File: src/rtl/wb_queue_if.sv
// Write-back queue bus: producer pushes, register-file write port, bypass queries, status.
interface wb_queue_if #(
    parameter int DEPTH = 4
);
    localparam int CW = $clog2(DEPTH) + 1;

    logic          WB_alu_valid;
    logic [4:0]    WB_alu_addr;
    logic [31:0]   WB_alu_data;
    logic          WB_ld_valid;
    logic [4:0]    WB_ld_addr;
    logic [31:0]   WB_ld_data;
    logic          WB_ready;
    logic          REG_write_1;
    logic [4:0]    REG_address_wr;
    logic [31:0]   REG_data_wb_in1;
    logic [4:0]    WB_q_addr_1;
    logic [4:0]    WB_q_addr_2;
    logic          WB_q_hit_1;
    logic          WB_q_hit_2;
    logic [31:0]   WB_q_data_1;
    logic [31:0]   WB_q_data_2;
    logic [CW-1:0] WB_count;
    logic          WB_overflow;

    modport master (
        output WB_alu_valid, WB_alu_addr, WB_alu_data,
        output WB_ld_valid, WB_ld_addr, WB_ld_data,
        output WB_q_addr_1, WB_q_addr_2,
        input  WB_ready, REG_write_1, REG_address_wr, REG_data_wb_in1,
        input  WB_q_hit_1, WB_q_hit_2, WB_q_data_1, WB_q_data_2,
        input  WB_count, WB_overflow
    );

    modport slave (
        input  WB_alu_valid, WB_alu_addr, WB_alu_data,
        input  WB_ld_valid, WB_ld_addr, WB_ld_data,
        input  WB_q_addr_1, WB_q_addr_2,
        output WB_ready, REG_write_1, REG_address_wr, REG_data_wb_in1,
        output WB_q_hit_1, WB_q_hit_2, WB_q_data_1, WB_q_data_2,
        output WB_count, WB_overflow
    );
endinterface

File: src/rtl/wb_queue.sv
// Write-back queue feeding the single register-file write port, with bypass lookup.
// Optional feature macro: WB_BYPASS_EN (bypass search compiled in when defined).
module wb_queue #(
    parameter int DEPTH = 4
) (
    input logic      clk,
    input logic      rst_n,
    wb_queue_if.slave wb
);
    localparam int PW = $clog2(DEPTH);
    localparam int CW = PW + 1;

    typedef struct packed {
        logic [4:0]  addr;
        logic [31:0] data;
    } entry_t;

    entry_t        mem_r [DEPTH];
    logic [PW-1:0] wr_ptr_r;
    logic [PW-1:0] rd_ptr_r;
    logic [CW-1:0] count_r;
    logic          reg_write_r;
    logic [4:0]    reg_addr_r;
    logic [31:0]   reg_data_r;
    logic          overflow_r;

    logic          alu_ok_s;
    logic          ld_ok_s;
    logic          alu_acc_s;
    logic          ld_acc_s;
    logic          drop_s;
    logic          pop_s;
    logic [CW-1:0] free_s;
    logic [CW-1:0] push_n_s;
    logic [CW-1:0] count_nxt_s;
    logic [PW-1:0] ld_ptr_s;

    // Push acceptance: space is judged before the same-cycle pop, ALU takes the first free slot.
    always_comb begin
        alu_ok_s    = wb.WB_alu_valid && (wb.WB_alu_addr != 5'd0);
        ld_ok_s     = wb.WB_ld_valid && (wb.WB_ld_addr != 5'd0);
        free_s      = CW'(DEPTH) - count_r;
        alu_acc_s   = alu_ok_s && (free_s >= CW'(1));
        ld_acc_s    = ld_ok_s && (free_s >= (alu_acc_s ? CW'(2) : CW'(1)));
        drop_s      = (alu_ok_s && !alu_acc_s) || (ld_ok_s && !ld_acc_s);
        pop_s       = (count_r != {CW{1'b0}});
        push_n_s    = {{(CW-1){1'b0}}, alu_acc_s} + {{(CW-1){1'b0}}, ld_acc_s};
        count_nxt_s = count_r + push_n_s - {{(CW-1){1'b0}}, pop_s};
        ld_ptr_s    = alu_acc_s ? (wr_ptr_r + PW'(1)) : wr_ptr_r;
    end

    // Queue storage, pointers, output stage and sticky overflow.
    always_ff @(posedge clk or negedge rst_n) begin
        if (!rst_n) begin
            for (int i = 0; i < DEPTH; i++) begin
                mem_r[i] <= '0;
            end
            wr_ptr_r    <= {PW{1'b0}};
            rd_ptr_r    <= {PW{1'b0}};
            count_r     <= {CW{1'b0}};
            reg_write_r <= 1'b0;
            reg_addr_r  <= 5'd0;
            reg_data_r  <= 32'd0;
            overflow_r  <= 1'b0;
        end else begin
            if (alu_acc_s) begin
                mem_r[wr_ptr_r] <= {wb.WB_alu_addr, wb.WB_alu_data};
            end
            if (ld_acc_s) begin
                mem_r[ld_ptr_s] <= {wb.WB_ld_addr, wb.WB_ld_data};
            end
            if (pop_s) begin
                reg_write_r <= 1'b1;
                reg_addr_r  <= mem_r[rd_ptr_r].addr;
                reg_data_r  <= mem_r[rd_ptr_r].data;
                rd_ptr_r    <= rd_ptr_r + PW'(1);
            end else begin
                reg_write_r <= 1'b0;
            end
            wr_ptr_r <= wr_ptr_r + PW'(push_n_s);
            count_r  <= count_nxt_s;
            if (drop_s) begin
                overflow_r <= 1'b1;
            end
        end
    end

    assign wb.WB_ready        = (free_s >= CW'(2));
    assign wb.REG_write_1     = reg_write_r;
    assign wb.REG_address_wr  = reg_addr_r;
    assign wb.REG_data_wb_in1 = reg_data_r;
    assign wb.WB_count        = count_r;
    assign wb.WB_overflow     = overflow_r;

`ifdef WB_BYPASS_EN
    // Oldest-to-youngest scan so later matches override: youngest pending write wins.
    function automatic logic [32:0] bypass_search(
        input logic [4:0]    q,
        input entry_t        m [DEPTH],
        input logic [PW-1:0] rd,
        input logic [CW-1:0] cnt,
        input logic          out_vld,
        input logic [4:0]    out_addr,
        input logic [31:0]   out_data
    );
        logic [32:0]   res;
        logic [PW-1:0] idx;
        res = 33'd0;
        if (q != 5'd0) begin
            if (out_vld && (out_addr == q)) begin
                res = {1'b1, out_data};
            end else begin
                res = 33'd0;
            end
            for (int k = 0; k < DEPTH; k++) begin
                idx = rd + PW'(k);
                if ((CW'(k) < cnt) && (m[idx].addr == q)) begin
                    res = {1'b1, m[idx].data};
                end
            end
        end else begin
            res = 33'd0;
        end
        return res;
    endfunction

    logic [32:0] look_1_s;
    logic [32:0] look_2_s;

    assign look_1_s = bypass_search(wb.WB_q_addr_1, mem_r, rd_ptr_r, count_r,
                                    reg_write_r, reg_addr_r, reg_data_r);
    assign look_2_s = bypass_search(wb.WB_q_addr_2, mem_r, rd_ptr_r, count_r,
                                    reg_write_r, reg_addr_r, reg_data_r);

    assign wb.WB_q_hit_1  = look_1_s[32];
    assign wb.WB_q_data_1 = look_1_s[31:0];
    assign wb.WB_q_hit_2  = look_2_s[32];
    assign wb.WB_q_data_2 = look_2_s[31:0];
`else
    // Without bypass, decode stalls on WB_count/REG_write_1 instead; query addresses go unused.
    logic unused_q_s;
    assign unused_q_s     = ^{wb.WB_q_addr_1, wb.WB_q_addr_2};
    assign wb.WB_q_hit_1  = 1'b0;
    assign wb.WB_q_data_1 = 32'd0;
    assign wb.WB_q_hit_2  = 1'b0;
    assign wb.WB_q_data_2 = 32'd0;
`endif

endmodule

File: src/flat_wrapper.sv
// flat-port wrapper written by rule: the top's interface ports become plain ports
module wb_queue_flat 
#(
    parameter int DEPTH = 4
)
  (clk, rst_n, wb_WB_alu_valid, wb_WB_alu_addr, wb_WB_alu_data, wb_WB_ld_valid, wb_WB_ld_addr, wb_WB_ld_data, wb_WB_q_addr_1, wb_WB_q_addr_2, wb_WB_ready, wb_REG_write_1, wb_REG_address_wr, wb_REG_data_wb_in1, wb_WB_q_hit_1, wb_WB_q_hit_2, wb_WB_q_data_1, wb_WB_q_data_2, wb_WB_count, wb_WB_overflow);
  wb_queue_if #(.DEPTH(DEPTH)) wb_i ();
  input logic clk;
  input logic rst_n;
  input wire logic [$bits(wb_i.WB_alu_valid)-1:0] wb_WB_alu_valid;
  input wire logic [$bits(wb_i.WB_alu_addr)-1:0] wb_WB_alu_addr;
  input wire logic [$bits(wb_i.WB_alu_data)-1:0] wb_WB_alu_data;
  input wire logic [$bits(wb_i.WB_ld_valid)-1:0] wb_WB_ld_valid;
  input wire logic [$bits(wb_i.WB_ld_addr)-1:0] wb_WB_ld_addr;
  input wire logic [$bits(wb_i.WB_ld_data)-1:0] wb_WB_ld_data;
  input wire logic [$bits(wb_i.WB_q_addr_1)-1:0] wb_WB_q_addr_1;
  input wire logic [$bits(wb_i.WB_q_addr_2)-1:0] wb_WB_q_addr_2;
  output wire logic [$bits(wb_i.WB_ready)-1:0] wb_WB_ready;
  output wire logic [$bits(wb_i.REG_write_1)-1:0] wb_REG_write_1;
  output wire logic [$bits(wb_i.REG_address_wr)-1:0] wb_REG_address_wr;
  output wire logic [$bits(wb_i.REG_data_wb_in1)-1:0] wb_REG_data_wb_in1;
  output wire logic [$bits(wb_i.WB_q_hit_1)-1:0] wb_WB_q_hit_1;
  output wire logic [$bits(wb_i.WB_q_hit_2)-1:0] wb_WB_q_hit_2;
  output wire logic [$bits(wb_i.WB_q_data_1)-1:0] wb_WB_q_data_1;
  output wire logic [$bits(wb_i.WB_q_data_2)-1:0] wb_WB_q_data_2;
  output wire logic [$bits(wb_i.WB_count)-1:0] wb_WB_count;
  output wire logic [$bits(wb_i.WB_overflow)-1:0] wb_WB_overflow;
  assign wb_i.WB_alu_valid = wb_WB_alu_valid;
  assign wb_i.WB_alu_addr = wb_WB_alu_addr;
  assign wb_i.WB_alu_data = wb_WB_alu_data;
  assign wb_i.WB_ld_valid = wb_WB_ld_valid;
  assign wb_i.WB_ld_addr = wb_WB_ld_addr;
  assign wb_i.WB_ld_data = wb_WB_ld_data;
  assign wb_i.WB_q_addr_1 = wb_WB_q_addr_1;
  assign wb_i.WB_q_addr_2 = wb_WB_q_addr_2;
  assign wb_WB_ready = wb_i.WB_ready;
  assign wb_REG_write_1 = wb_i.REG_write_1;
  assign wb_REG_address_wr = wb_i.REG_address_wr;
  assign wb_REG_data_wb_in1 = wb_i.REG_data_wb_in1;
  assign wb_WB_q_hit_1 = wb_i.WB_q_hit_1;
  assign wb_WB_q_hit_2 = wb_i.WB_q_hit_2;
  assign wb_WB_q_data_1 = wb_i.WB_q_data_1;
  assign wb_WB_q_data_2 = wb_i.WB_q_data_2;
  assign wb_WB_count = wb_i.WB_count;
  assign wb_WB_overflow = wb_i.WB_overflow;
  wb_queue #(.DEPTH(DEPTH)) u_core (.clk(clk), .rst_n(rst_n), .wb(wb_i));
endmodule
File: config.mk
export PLATFORM = asap7
export DESIGN_NAME = wb_queue_flat
export DESIGN_NICKNAME = d
export VERILOG_FILES = /design/src/rtl/wb_queue_if.sv /design/src/rtl/wb_queue.sv /design/src/flat_wrapper.sv
export SDC_FILE = /design/constraint.sdc
export NUM_CORES = 1
export LEC_CHECK = 0
export ABC_AREA = 0
export CAP_MARGIN = 20
export CORE_UTILIZATION = 44
export CORNER = BC
export CTS_CLUSTER_DIAMETER = 25
export DETAILED_ROUTE_END_ITERATION = 10
export DONT_BUFFER_PORTS = 1
export GPL_ROUTABILITY_DRIVEN = 0
export SLEW_MARGIN = 20
export SYNTH_ARGS = -nofsm -noshare
export SYNTH_HDL_FRONTEND = slang
export SYNTH_SLANG_ARGS = --single-unit
File: constraint.sdc
# times in ps, capacitances in fF
create_clock -name clk -period 343 [get_ports clk]
set_clock_uncertainty 15 [all_clocks]
set_input_delay 17.15 -clock clk [delete_from_list [all_inputs] [get_ports clk]]
set_output_delay 17.15 -clock clk [all_outputs]
set_load 2 [all_outputs]
## Word-level counts from Yosys, hierarchy flattened

Cells that the tools add are included.

- $add $sub $neg: 7
- Order comparisons: 8
- Muxes and demuxes: 14
- Bitwise logic cells: 3
- Reduce and logical (&&, ||, !) cells: 14

Operators by type and width:

| operator | count |
|---|---|
| 148-bit bitwise mux | 2 |
| 148-bit 2-to-1 mux | 2 |
| 37-bit demux with 2-bit select | 2 |
| 37-bit 2-to-1 mux | 4 |
| 37-bit binary-select mux with 2-bit select | 1 |
| 5-bit nonzero test | 2 |
| 3-bit >= comparator (second input constant) | 3 |
| 2-bit NOT with 3-bit output | 3 |
| 1-bit logical AND | 8 |
| 3-bit by 1-bit < comparator with 1-bit output (second input constant) | 2 |
| 2-bit by 1-bit adder with 2-bit output (second input constant) | 2 |
| 2-bit 2-to-1 mux | 2 |
| 3-bit adder | 1 |
| 3-bit by 1-bit >= comparator with 1-bit output (second input constant) | 1 |
| 3-bit by 2-bit >= comparator with 1-bit output (second input constant) | 1 |
| 3-bit >= comparator | 1 |
| 3-bit nonzero test | 1 |
| 3-bit by 1-bit subtractor with 3-bit output | 1 |
| 3-bit subtractor (first input constant) | 1 |
| 1-bit by 1-bit adder with 2-bit output | 1 |
| 2-bit adder | 1 |
| 1-bit logical NOT | 2 |
| 1-bit logical OR | 1 |
| 1-bit 2-to-1 mux | 1 |

- Register bits after elaboration: 194
- Output and inout port bits: 109
- Logic and storage cells: 61

## Depth between registers and ports, before layout

Gate-level depths: netlist of the first run.

- Depth in word-level cells: 11
- Mapped depth: 8
- Mapped depth without buffers: 5

## Worst setup path after synthesis of the first run

OpenSTA, ideal clock, no wires.

- Kind: reg2reg
- Start point: register u_core.count_r[2] (netlist: u_core.wb.WB_count[2])
- End point: register u_core.mem_r[116] (netlist name)
- Library setup time: 14.7 ps
- Data arrival time: 201.2 ps
- Data required time: 313.3 ps
- Path slack: 112.1 ps
- Cell stages (with the launch flop): 9
- Period minus slack after synthesis: 230.9 ps
- Cells stage by stage: DFFASRHQNx1 > BUFx2 > INVx1 > OA211x2 > AOI22x1 > BUFx6f > NOR2x2 > BUFx6f > OA31x2

- Longest elaborated chain between the ends: 11
- Elaborated cells on any way between the ends: 16
- Classes of those cells: 1 x add/sub; 4 x order compare; 7 x mux; 1 x bitwise; 3 x reduce/logical

RTL lines:

| what | line | RTL |
|---|---|---|
| from (decl) | wb_queue.sv:21 | `logic [CW-1:0] count_r;` |
| from (signal assigned) | wb_queue.sv:60 | `count_r <= {CW{1'b0}};` |
| from (signal assigned) | wb_queue.sv:81 | `count_r <= count_nxt_s;` |
| 3-bit subtractor * | wb_queue.sv:42 | `free_s = CW'(DEPTH) - count_r;` |
| 3-bit by 1-bit >= comparator with 1-bit output | wb_queue.sv:43 | `alu_acc_s = alu_ok_s && (free_s >= CW'(1));` |
| 1-bit logical AND | wb_queue.sv:43 |  |
| 2-bit 2-to-1 mux | wb_queue.sv:49 | `ld_ptr_s = alu_acc_s ? (wr_ptr_r + PW'(1)) : wr_ptr_r;` |
| 2-bit NOT with 3-bit output (not written as such) | wb_queue.sv:70 | `mem_r[ld_ptr_s] <= {wb.WB_ld_addr, wb.WB_ld_data};` |
| 3-bit >= comparator (not written as such) or 3-bit by 1-bit < comparator with 1-bit output (tied branches) | wb_queue.sv:70 |  |
| 1-bit logical AND (not written as such) | wb_queue.sv:70 |  |
| 37-bit 2-to-1 mux (not written as such) | wb_queue.sv:70 |  |
| 37-bit demux with 2-bit select | wb_queue.sv:70 |  |
| 148-bit bitwise mux | wb_queue.sv:70 |  |
| 148-bit 2-to-1 mux * | wb_queue.sv:69 | `if (ld_acc_s) begin` |
| to (signal, indexed assignment) | wb_queue.sv:67 | `mem_r[wr_ptr_r] <= {wb.WB_alu_addr, wb.WB_alu_data};` |
| to (signal, indexed assignment) | wb_queue.sv:70 |  |
| to (decl) | wb_queue.sv:18 | `entry_t mem_r [DEPTH];` |

Every way passes the cells marked *; elsewhere a longest branch is shown, timed or not.
A chain may end at the register's enable or synchronous reset.

## Worst setup path in the final report of the first run

- Start point: register u_core.count_r[2] (netlist: u_core.wb.WB_count[2])
- End point: register u_core.mem_r[14] (netlist name)

Same word-level chain as after synthesis.

==> results of run 1 <==
[registers in the layout, indices dropped and copies added, names as in the netlist]
register                   flops
u_core.mem_r                 148
u_core.rd_ptr_r                2
u_core.wb.REG_address_wr       5
u_core.wb.REG_data_wb_in1     32
u_core.wb.REG_write_1          1
u_core.wb.WB_count             3
u_core.wb.WB_overflow          1
u_core.wr_ptr_r                2
[logic make-up after synthesis]
group                  count (synthesis)
buffers and inverters                322
flip-flops                           194
other                                  2
XOR/XNOR                               5
AO/OA/AOI/OAI                        313
AND/OR/NAND/NOR                      315
[worst paths after layout]
kind	from	to	slack (ps)	depth (start not counted)
setup / recovery	u_core.wb.WB_count[2]	u_core.mem_r[14]	29	7
setup reg to reg	u_core.wb.WB_count[2]	u_core.mem_r[14]	29	7
min in group clk	wb_WB_ld_data[29]	u_core.mem_r[103]	5	6
hold / removal	rst_n	u_core.wb.REG_data_wb_in1[17]	-5	5
max in group asynchronous	rst_n	u_core.mem_r[68]	257	5
hold reg to reg	u_core.wb.REG_data_wb_in1[14]	u_core.wb.REG_data_wb_in1[14]	40	2
[per-stage QoR]
| stage | hold slack, ps | cells | instance area [µm²] | setup WS, ps | power [mW] |
|---|---|---|---|---|---|
| after floorplan | -14.8 | 1409 | 176 | 112 | 4.14 |
| after global placement | 1.74 | 1414 | 171 | 68.0 | 4.37 |
| after detailed placement | 2.36 | 1414 | 171 | 66.3 | 4.38 |
| after CTS | -50.9 | 1735 | 197 | 48.7 | 5.49 |
| after global routing | -2.32 | 2008 | 217 | 25.9 | 5.99 |
| final | -4.87 | 2008 | 217 | 29.2 | 5.82 |
[power groups by stage]
stage	logic, mW	clock network, mW	registers, mW
final	3.38	0.706	1.73
after detailed placement	2.64	0	1.75
after floorplan	2.42	0	1.72
after CTS	3.06	0.708	1.73
after global placement	2.62	0	1.74
after global routing	3.51	0.733	1.75
[timing repair]
action | in CTS | in global routing
hold buffers | 290 | 273
endpoints found under the setup margin | 0 | 0
hold endpoints to repair | 348 | 154
[cell type report]
| type | count | area share [%] |
|---|---|---|
| clock buffer | 22 | 2.01 |
| clock inverter | 9 | 0.376 |
| inverter | 157 | 3.17 |
| tie | 260 | 5.24 |
| multi-input combinational | 633 | 33.1 |
| tap | 142 | 1.91 |
| timing repair buffer | 591 | 20.3 |
| sequential | 194 | 33.9 |
[cells in the mapped netlist (all sizes together)]
| cell | number |
|---|---|
| DFFASRHQN | 194 |
| BUF | 165 |
| INV | 157 |
| OR3 | 96 |
| OA211 | 81 |
| AND3 | 79 |
| NAND2 | 79 |
| AO222 | 74 |
| OA21 | 59 |
| NOR2 | 46 |
| AO21 | 40 |
| OA31 | 37 |
| AO221 | 19 |
| AND2 | 9 |
| XNOR2 | 4 |
| OR2 | 3 |
| AOI22 | 2 |
| OR5 | 2 |
| AO32 | 1 |
| OR4 | 1 |
| TIEHI | 1 |
| TIELO | 1 |
| XOR2 | 1 |
[routing by layer]
metal	up-vias	track usage, %	routed length (µm)
M6	0	0	0
M4	153	3.27	590
M7	-	0	0
M3	1186	24.7	2410
M5	0	2.73	135
M2	8149	27.2	1600
M1	5163	-	-
[worst max-delay path, cell delays in order, from the launching register on]
cell,delay [ps]
DFFASRHQNx1,58
INVx1,34
OA211x2,36
OA211x2,25
NOR2x2,51
AO222x2,51
BUFx2,14
BUFx2,12
[placed cells by master, fill, tap and decap left out, types with 4 or more instances in the layout]
cell	netlist	routed
AND2x2	9	9
AND3x1	79	79
AO21x1	40	40
AO221x1	19	19
AO222x2	74	74
BUFx10	0	16
BUFx2	140	560
BUFx3	18	23
BUFx6f	4	5
BUFx8	0	6
DFFASRHQNx1	194	194
INVx1	157	156
INVx4	0	5
NAND2x1	79	78
NOR2x1	42	42
NOR2x2	4	4
OA211x2	81	81
OA21x2	59	59
OA31x2	37	37
OR3x1	96	96
TIEHIx1	1	194
TIELOx1	1	66
XNOR2x2	4	4
==> run_results.csv, run 1 <==
group,metric,value,unit
floorplanning,ios,197,
pwr,p_leak,105,nW
sta,finalCritPeriodShare,91.5,%
sta,drv_slew,0,
sta,rsz0062_at_grt,"no",
floorplanning,die_area,457,µm²
setup_path,start_kind,"flip-flop",
sta,final-hold-violation-count,3,
yosys,synth.distinct_cells,28,
clock_tree,cts.reportedPaths.clkPinSlew,15,ps
clock_tree,cts_htree_levels,4,
pwr,p_seq_share,29.7,%
sta,tightest_slew,207,ps
detailed_routing,ant_nets,0,
yosys,synth-xor-area-share,0.486,%
pwr,sw_frac_of_total,35.8,%
global_routing,grt_max_degree,114,
setup_path,worstPathMaxFanout,37,
clock_tree,cts_sinks,194,
pwr,power_density,26800,nW/µm²
placement,numPortBuffers,0,
run,cap_violations,0,
final_layout,regArea,73.5,µm²
final_layout,final_layout_size_suffix_gt1_share,48.1,%
detailed_routing,dr.first_iter.drc_count,407,
sta,fin_hold_ws,-4.87,ps
clock_tree,cts_tree,"built",
run_status,status,"finished with violations",
yosys,syn-cell-area,165,µm²
placement,dp_hpwl,2600,µm
floorplanning,die_h,21.4,µm
setup_path,crit_required,388,ps
global_routing,grt_pass1_wl,6730,µm
clock_tree,clk-insertion-delay-late,66,ps
floorplanning,start_util,44.5,%
yosys,syn_inst,1151,
yosys,yosysTopAreaCell,"DFFASRHQNx1",
yosys,synth.yosys.seq_area_share,44.6,%
yosys,ys_seq_elements,194,
final_layout,utilization,58.6,%
global_routing,grt_pass1_vias,12100,
yosys,yosysTopAreaCellShare,44.6,%
clock_tree,clockBufferDepth,2,
detailed_routing,drt-total-wl,4740,µm
setup_path,crit_arrival,359,ps
final_layout,area_delta_synth_final,31.5,%
pwr,p_int,3.73,mW
sta,min_period,314,ps
sta,setup_viol,0,
detailed_routing,first_pass_iters,4,
global_routing,grt_use_total,11.9,%
setup_path,endpoint_kind,"flip-flop",
final_layout,nNetsFinal,1942,
yosys,synth_compound_area_share,26.2,%
yosys,synth_warnings,1,
floorplanning,dieWidth,21.4,µm
detailed_routing,wl_per_cell,2.36,µm
final_layout,fillers,2012,
floorplanning,coreArea,371,µm²
clock_tree,cts_setup_buffers,0,
run_status,failed_checks,"hold timing",
global_routing,grt_overflow,0,
clock_tree,cts_buffers,17,
yosys,synth_simple_gate_area_share,16.9,%
detailed_routing,vias_per_cell,7.30,
final_layout,multi_input_area,71.9,µm²
yosys,synth_comb_area_leader,"compound AO/OA/AOI/OAI gates",
yosys,syn_area_per_cell,0.143,µm²
detailed_routing,vias,14700,
sta,fmax,3190,MHz
sta,slew_headroom,35.4,%
clock_tree,cts-root-buf,"BUFx4",
sta,setup_tns,0,ps
pwr,p_sw,2.09,mW
pwr,pwr-share-comb,58.1,%
detailed_routing,drc,0,
pwr,ir_worst_vdd,0.00764,V
yosys,synth.area.top_cells,"DFFASRHQNx1, AO222x2, BUFx2",
final_layout,n_antenna_cell,0,
floorplanning,rows,71,
worst_hold_path,hold_path.class,"primary input to async pin",
yosys,synth_adder_area_share,0,%
setup_path,crit_type,"flip-flop to flip-flop",
pwr,p_clk_share,12.1,%
Note: power is estimated with default switching activity, not from simulation.
==> inputs of run 2 (changes only) <==
Settings changed: REMOVE_ABC_BUFFERS from default to 1.
==> run_results.csv, run 2 (synthesis results as in run 1) <==
group,metric,value,unit
run_status,status,"completed",
clock_tree,cts-root-buf,"BUFx4",
floorplanning,dieWidth,21.4,µm
final_layout,layout_common_cells,"BUFx2, DFFASRHQNx1, TIEHIx1, INVx1, OR3x1",
sta,min_period,316,ps
setup_path,slowest_delay,56,ps
sta,setup_tns,0,ps
clock_tree,clockBufferDepth,2,
global_routing,grt_pass1_wl,6800,µm
final_layout,largest_register_ff_count,148,
setup_path,start_kind,"flip-flop",
final_layout,n_antenna_cell,0,
setup_path,path_common_cell,"BUFx2",
setup_path,crit_path_start,"u_core.wb.WB_count[0]",
detailed_routing,first_pass_iters,4,
sta,rsz0062_at_grt,"no",
floorplanning,die_area,457,µm²
sta,drv_slew,0,
placement,dpl_cell_area,170,µm²
pwr,p_leak,101,nW
pwr,power,5.72,mW
detailed_routing,drt-total-wl,4820,µm
pwr,power_density,26600,nW/µm²
detailed_routing,ant_nets,0,
clock_tree,cts_buffers,17,
setup_path,crit_required,390,ps
setup_path,crit_arrival,363,ps
global_routing,grt_max_degree,113,
worst_hold_path,hold_path.class,"primary input to async pin",
placement,numPortBuffers,0,
final_layout,top_register,"u_core.mem_r",
setup_path,r2r-start,"u_core.wb.WB_count[0]",
sta,fmax,3160,MHz
global_routing,grt_pass1_vias,12000,
setup_path,crit_type,"flip-flop to flip-flop",
global_routing,grt_use_total,12.1,%
clock_tree,cts_tree,"built",
setup_path,worstPathMaxFanout,37,
clock_tree,cts_sinks,194,
setup_path,path_cells,"NAND2x1, OA211x2, AND2x2, NOR2x2, AO222x2, BUFx2, BUFx2",
detailed_routing,drc,0,
final_layout,final_common_cell,"BUFx2",
floorplanning,ios,197,
detailed_routing,wl_per_cell,2.46,µm
detailed_routing,vias_per_cell,7.47,
final_layout,final_layout_size_suffix_gt1_share,46.8,%
final_layout,area_delta_synth_final,30.2,%
run,cap_violations,0,
setup_path,endpoint_kind,"flip-flop",
setup_path,slowest_stage,"DFFASRHQNx1",
final_layout,nNetsFinal,1897,
sta,final-hold-violation-count,0,
floorplanning,coreArea,371,µm²
global_routing,grt_overflow,0,
sta,tightest_slew,226,ps
sta,setup_viol,0,
detailed_routing,dr.first_iter.drc_count,397,
floorplanning,start_util,44.5,%
final_layout,design_area,215,µm²
sta,slew_headroom,29.4,%
floorplanning,die_h,21.4,µm
clock_tree,cts_htree_levels,4,
clock_tree,cts.reportedPaths.clkPinSlew,16,ps
pwr,ir_worst_vdd,0.00752,V
floorplanning,rows,71,
sta,finalCritPeriodShare,92.2,%
detailed_routing,vias,14700,
placement,dp_hpwl,2550,µm
clock_tree,clk-insertion-delay-late,67,ps
run 2: cell types whose count changed in the layout (fill, tap and decap cells not counted), sizes merged:
| cell | previous run | this run |
|---|---|---|
| BUF | 613 | 566 |
| CKINVDC | 0 | 5 |
| INV | 166 | 164 |
run 2: area by class of cell:
cell class / instances / area [µm²]
clock buffer: 20 / 4.01
clock inverter: 12 / 2.35
fill: 2033 / 156
inverter: 157 / 6.88
multi-input combinational: 633 / 71.9
sequential: 194 / 73.5
tap: 142 / 4.14
tie: 260 / 11.4
timing repair buffer: 546 / 40.6
run 2: timing repair:
action                                 4_1_cts  5_1_grt
hold buffers                               293      225
endpoints found under the hold margin      348      140
setup buffers                                0        0
run 2: per-layer routing:
| layer | up-vias | GRT usage [%] | wire length (µm) | share of wire [%] |
|---|---|---|---|---|
| M1 | 5074 | - | - | - |
| M2 | 8088 | 28.3 | 1650 | 34 |
| M3 | 1327 | 24.4 | 2370 | 49 |
| M4 | 177 | 3.13 | 646 | 13 |
| M5 | 0 | 3.08 | 157 | 3.3 |
| M6 | 0 | 0 | 0 | 0 |
| M7 | - | 0 | 0 | 0 |
run 2: stage by stage:
stage | worst slack [ps] | hold slack, ps | util (%) | instances
finish | 26.9 | 3.53 | 58.0 | 1964
global route | 21.5 | 0.157 | 58.0 | 1964
CTS | 35.7 | -51.0 | 53.5 | 1739
detailed placement | 51.0 | -6.58 | 46.0 | 1414
global placement | 53.9 | -6.82 | 46.0 | 1414
floorplan | -92.8 | -14.8 | - | 1244
run 2: path summary, 6_finish.rpt:
path / end / slack, ps / depth (start not counted)
min in group clk: u_core.mem_r[12] / 5 / 6
setup reg to reg: u_core.mem_r[110] / 27 / 7
hold / removal: u_core.mem_r[47] / 4 / 7
max in group asynchronous: u_core.mem_r[31] / 213 / 8
hold reg to reg: u_core.wb.REG_data_wb_in1[3] / 40 / 2
setup / recovery: u_core.mem_r[110] / 27 / 7
run 2: power by group:
group	leakage (nW)	switching (mW)	internal (mW)
clock	4.88	0.365	0.358
sequential	22.6	0.229	1.50
combinational	73.7	1.50	1.77
run 2: critical path, delay by kind of cell (launching register included):
family	cells	cell delay, ps
compound gates	2	100
flops	1	56
buf+inv	2	27
simple gates	3	104
==> inputs of run 3 (changes only) <==
Clock period 343 ps to 260 ps, I/O delays scaled along.
==> run_results.csv, run 3 (synthesis results as in run 1) <==
group,metric,value,unit
pwr,p_clk_share,13.6,%
sta,setup_viol,0,
final_layout,largest_register_ff_count,148,
detailed_routing,vias_per_cell,7.26,
floorplanning,die_area,457,µm²
setup_path,r2r-start,"u_core.wb.WB_count[1]",
placement,dp_cells,1435,
final_layout,finalNonFillerCells,1994,
final_layout,final_common_cell,"BUFx2",
worst_hold_path,hold_path.class,"primary input to flip-flop",
clock_tree,cts-root-buf,"BUFx4",
pwr,p_sw,2.63,mW
global_routing,grt_pass1_vias,12100,
placement,numPortBuffers,0,
setup_path,r2r-end,"u_core.mem_r[61]",
run_status,status,"completed",
pwr,ir_worst_vdd,0.0114,V
sta,slew_headroom,6.76,%
clock_tree,clockBufferDepth,2,
sta,final-hold-violation-count,0,
final_layout,layout_common_cells,"BUFx2, DFFASRHQNx1, TIEHIx1, INVx1, OR3x1",
floorplanning,coreArea,371,µm²
final_layout,final_layout_size_suffix_gt1_share,47.7,%
floorplanning,ios,197,
final_layout,nNetsFinal,1927,
global_routing,grt_pass1_wl,6790,µm
final_layout,top_register,"u_core.mem_r",
worst_hold_path,min_to,"u_core.mem_r[86]",
run,cap_violations,0,
detailed_routing,drt-total-wl,4790,µm
final_layout,n_antenna_cell,0,
clock_tree,cts_htree_levels,4,
pwr,power_density,33200,nW/µm²
detailed_routing,wl_per_cell,2.40,µm
final_layout,area_delta_synth_final,32.1,%
detailed_routing,wl_m2,1710,µm
placement,dpl_cell_area,173,µm²
final_layout,fillers,1980,
setup_path,reg2reg_depth,8,
clock_tree,cts_buffers,17,
placement,dp_hpwl,2710,µm
setup_path,crit_required,296,ps
detailed_routing,drc,0,
sta,setup_tns,0,ps
setup_path,rrSetupSlack,1,ps
detailed_routing,dr_wl_m4,630,µm
final_layout,design_area,218,µm²
pwr,power,7.25,mW
worst_hold_path,holdPathStages,6,
clock_tree,cts.reportedPaths.clkPinSlew,15,ps
sta,fmax,3860,MHz
global_routing,grt_max_degree,130,
setup_path,worstPathMaxFanout,52,
worst_hold_path,min_from,"wb_WB_ld_data[12]",
setup_path,endpoint_kind,"flip-flop",
pwr,p_leak,107,nW
floorplanning,dieWidth,21.4,µm
sta,finalCritPeriodShare,99.5,%
clock_tree,clk-insertion-delay-late,65,ps
detailed_routing,dr.first_iter.drc_count,536,
setup_path,crit_arrival,295,ps
detailed_routing,wl_m3,2320,µm
setup_path,start_kind,"flip-flop",
clock_tree,cts_sinks,194,
detailed_routing,vias,14500,
sta,rsz0062_at_grt,"yes",
floorplanning,rows,71,
pwr,pwr-share-comb,54.9,%
setup_path,crit_type,"flip-flop to flip-flop",
pwr,p_seq_share,31.5,%
global_routing,grt_overflow,0,
pwr,sw_frac_of_total,36.3,%
detailed_routing,ant_nets,0,
sta,drv_slew,0,
sta,tightest_slew,298,ps
global_routing,grt_use_total,12.0,%
clock_tree,cts_tree,"built",
detailed_routing,first_pass_iters,5,
floorplanning,die_h,21.4,µm
floorplanning,start_util,44.5,%
pwr,p_int,4.62,mW
sta,min_period,259,ps
[run 3: cell count changes in the layout (fill, tap and decap cells not counted), moves of 3 or more]
cell          delta
BUFx6f          +16
INVx5            -7
BUFx3            +6
BUFx2            +4
BUFx8            +4
CKINVDCx5p33     -4
INVx4            +4
BUFx4f           +3
[run 3: worst max-delay path, cell delays in order, from the launching register on]
cell and delay [ps]:
DFFASRHQNx1 54, NAND2x1 24, OR2x2 28, NAND2x2 18, BUFx6f 30, OR3x1 19, BUFx2 13, OA21x2 15
BUFx2 13
[run 3: what timing repair did]
item | CTS | global route
hold endpoints to repair | 348 | 138
hold buffers | 295 | 225
setup endpoints to repair | 0 | 15
setup buffers | 0 | 4
[run 3: worst max path at each step]
stage | end | startpoint | slack [ps] | cells past startpoint
final | u_core.mem_r[61] | u_core.wb.WB_count[1] | 1 | 8
after global routing | u_core.mem_r[65] | u_core.wb.WB_count[0] | -2 | 8
after CTS | u_core.mem_r[42] | u_core.wb.WB_count[0] | 3 | 8
after detailed placement | u_core.mem_r[3] | u_core.wb.WB_count[0] | 16 | 6
after global placement | u_core.mem_r[25] | u_core.wb.WB_count[0] | 17 | 6
after floorplan | u_core.wb.REG_address_wr[3] | u_core.rd_ptr_r[1] | -176 | 4
[run 3: final cells by class]
class	count	area [µm²]	share of cell area, %
sequential	194	73.5	33.7
multi-input combinational	634	72.0	33.0
timing repair buffer	575	44.5	20.4
tie	260	11.4	5.22
inverter	157	6.88	3.16
clock buffer	27	5.19	2.38
tap	142	4.14	1.90
clock inverter	5	0.423	0.194
[run 3: power groups by stage]
stage / Clock [mW] / Combinational (mW) / Sequential, mW
2_1_floorplan: 0 / 2.96 / 2.40
3_3_place_gp: 0 / 3.55 / 2.30
3_5_place_dp: 0 / 3.57 / 2.31
4_1_cts: 0.989 / 3.84 / 2.28
5_1_grt: 1.02 / 4.13 / 2.31
6_report: 0.985 / 3.98 / 2.28
[run 3: through the flow]
stage                     util (%)  hold slack [ps]  setup slack [ps]
after detailed placement      46.7            -10.5              15.6
after CTS                     54.1            -50.9              2.84
final                         58.8             1.59              1.22
after floorplan                  -            -18.9              -176
after global routing          58.8            0.279             -2.06
after global placement        46.7            -11.0              16.9
[run 3: routing by layer]
layer,vias to the layer above,global-route usage (%),share of wire [%]
M5,0,2.84,2.7
M2,7998,28.7,36
M4,149,3.49,13
M1,5137,-,-
M7,-,0,0
M3,1185,23.8,48
M6,0,0,0
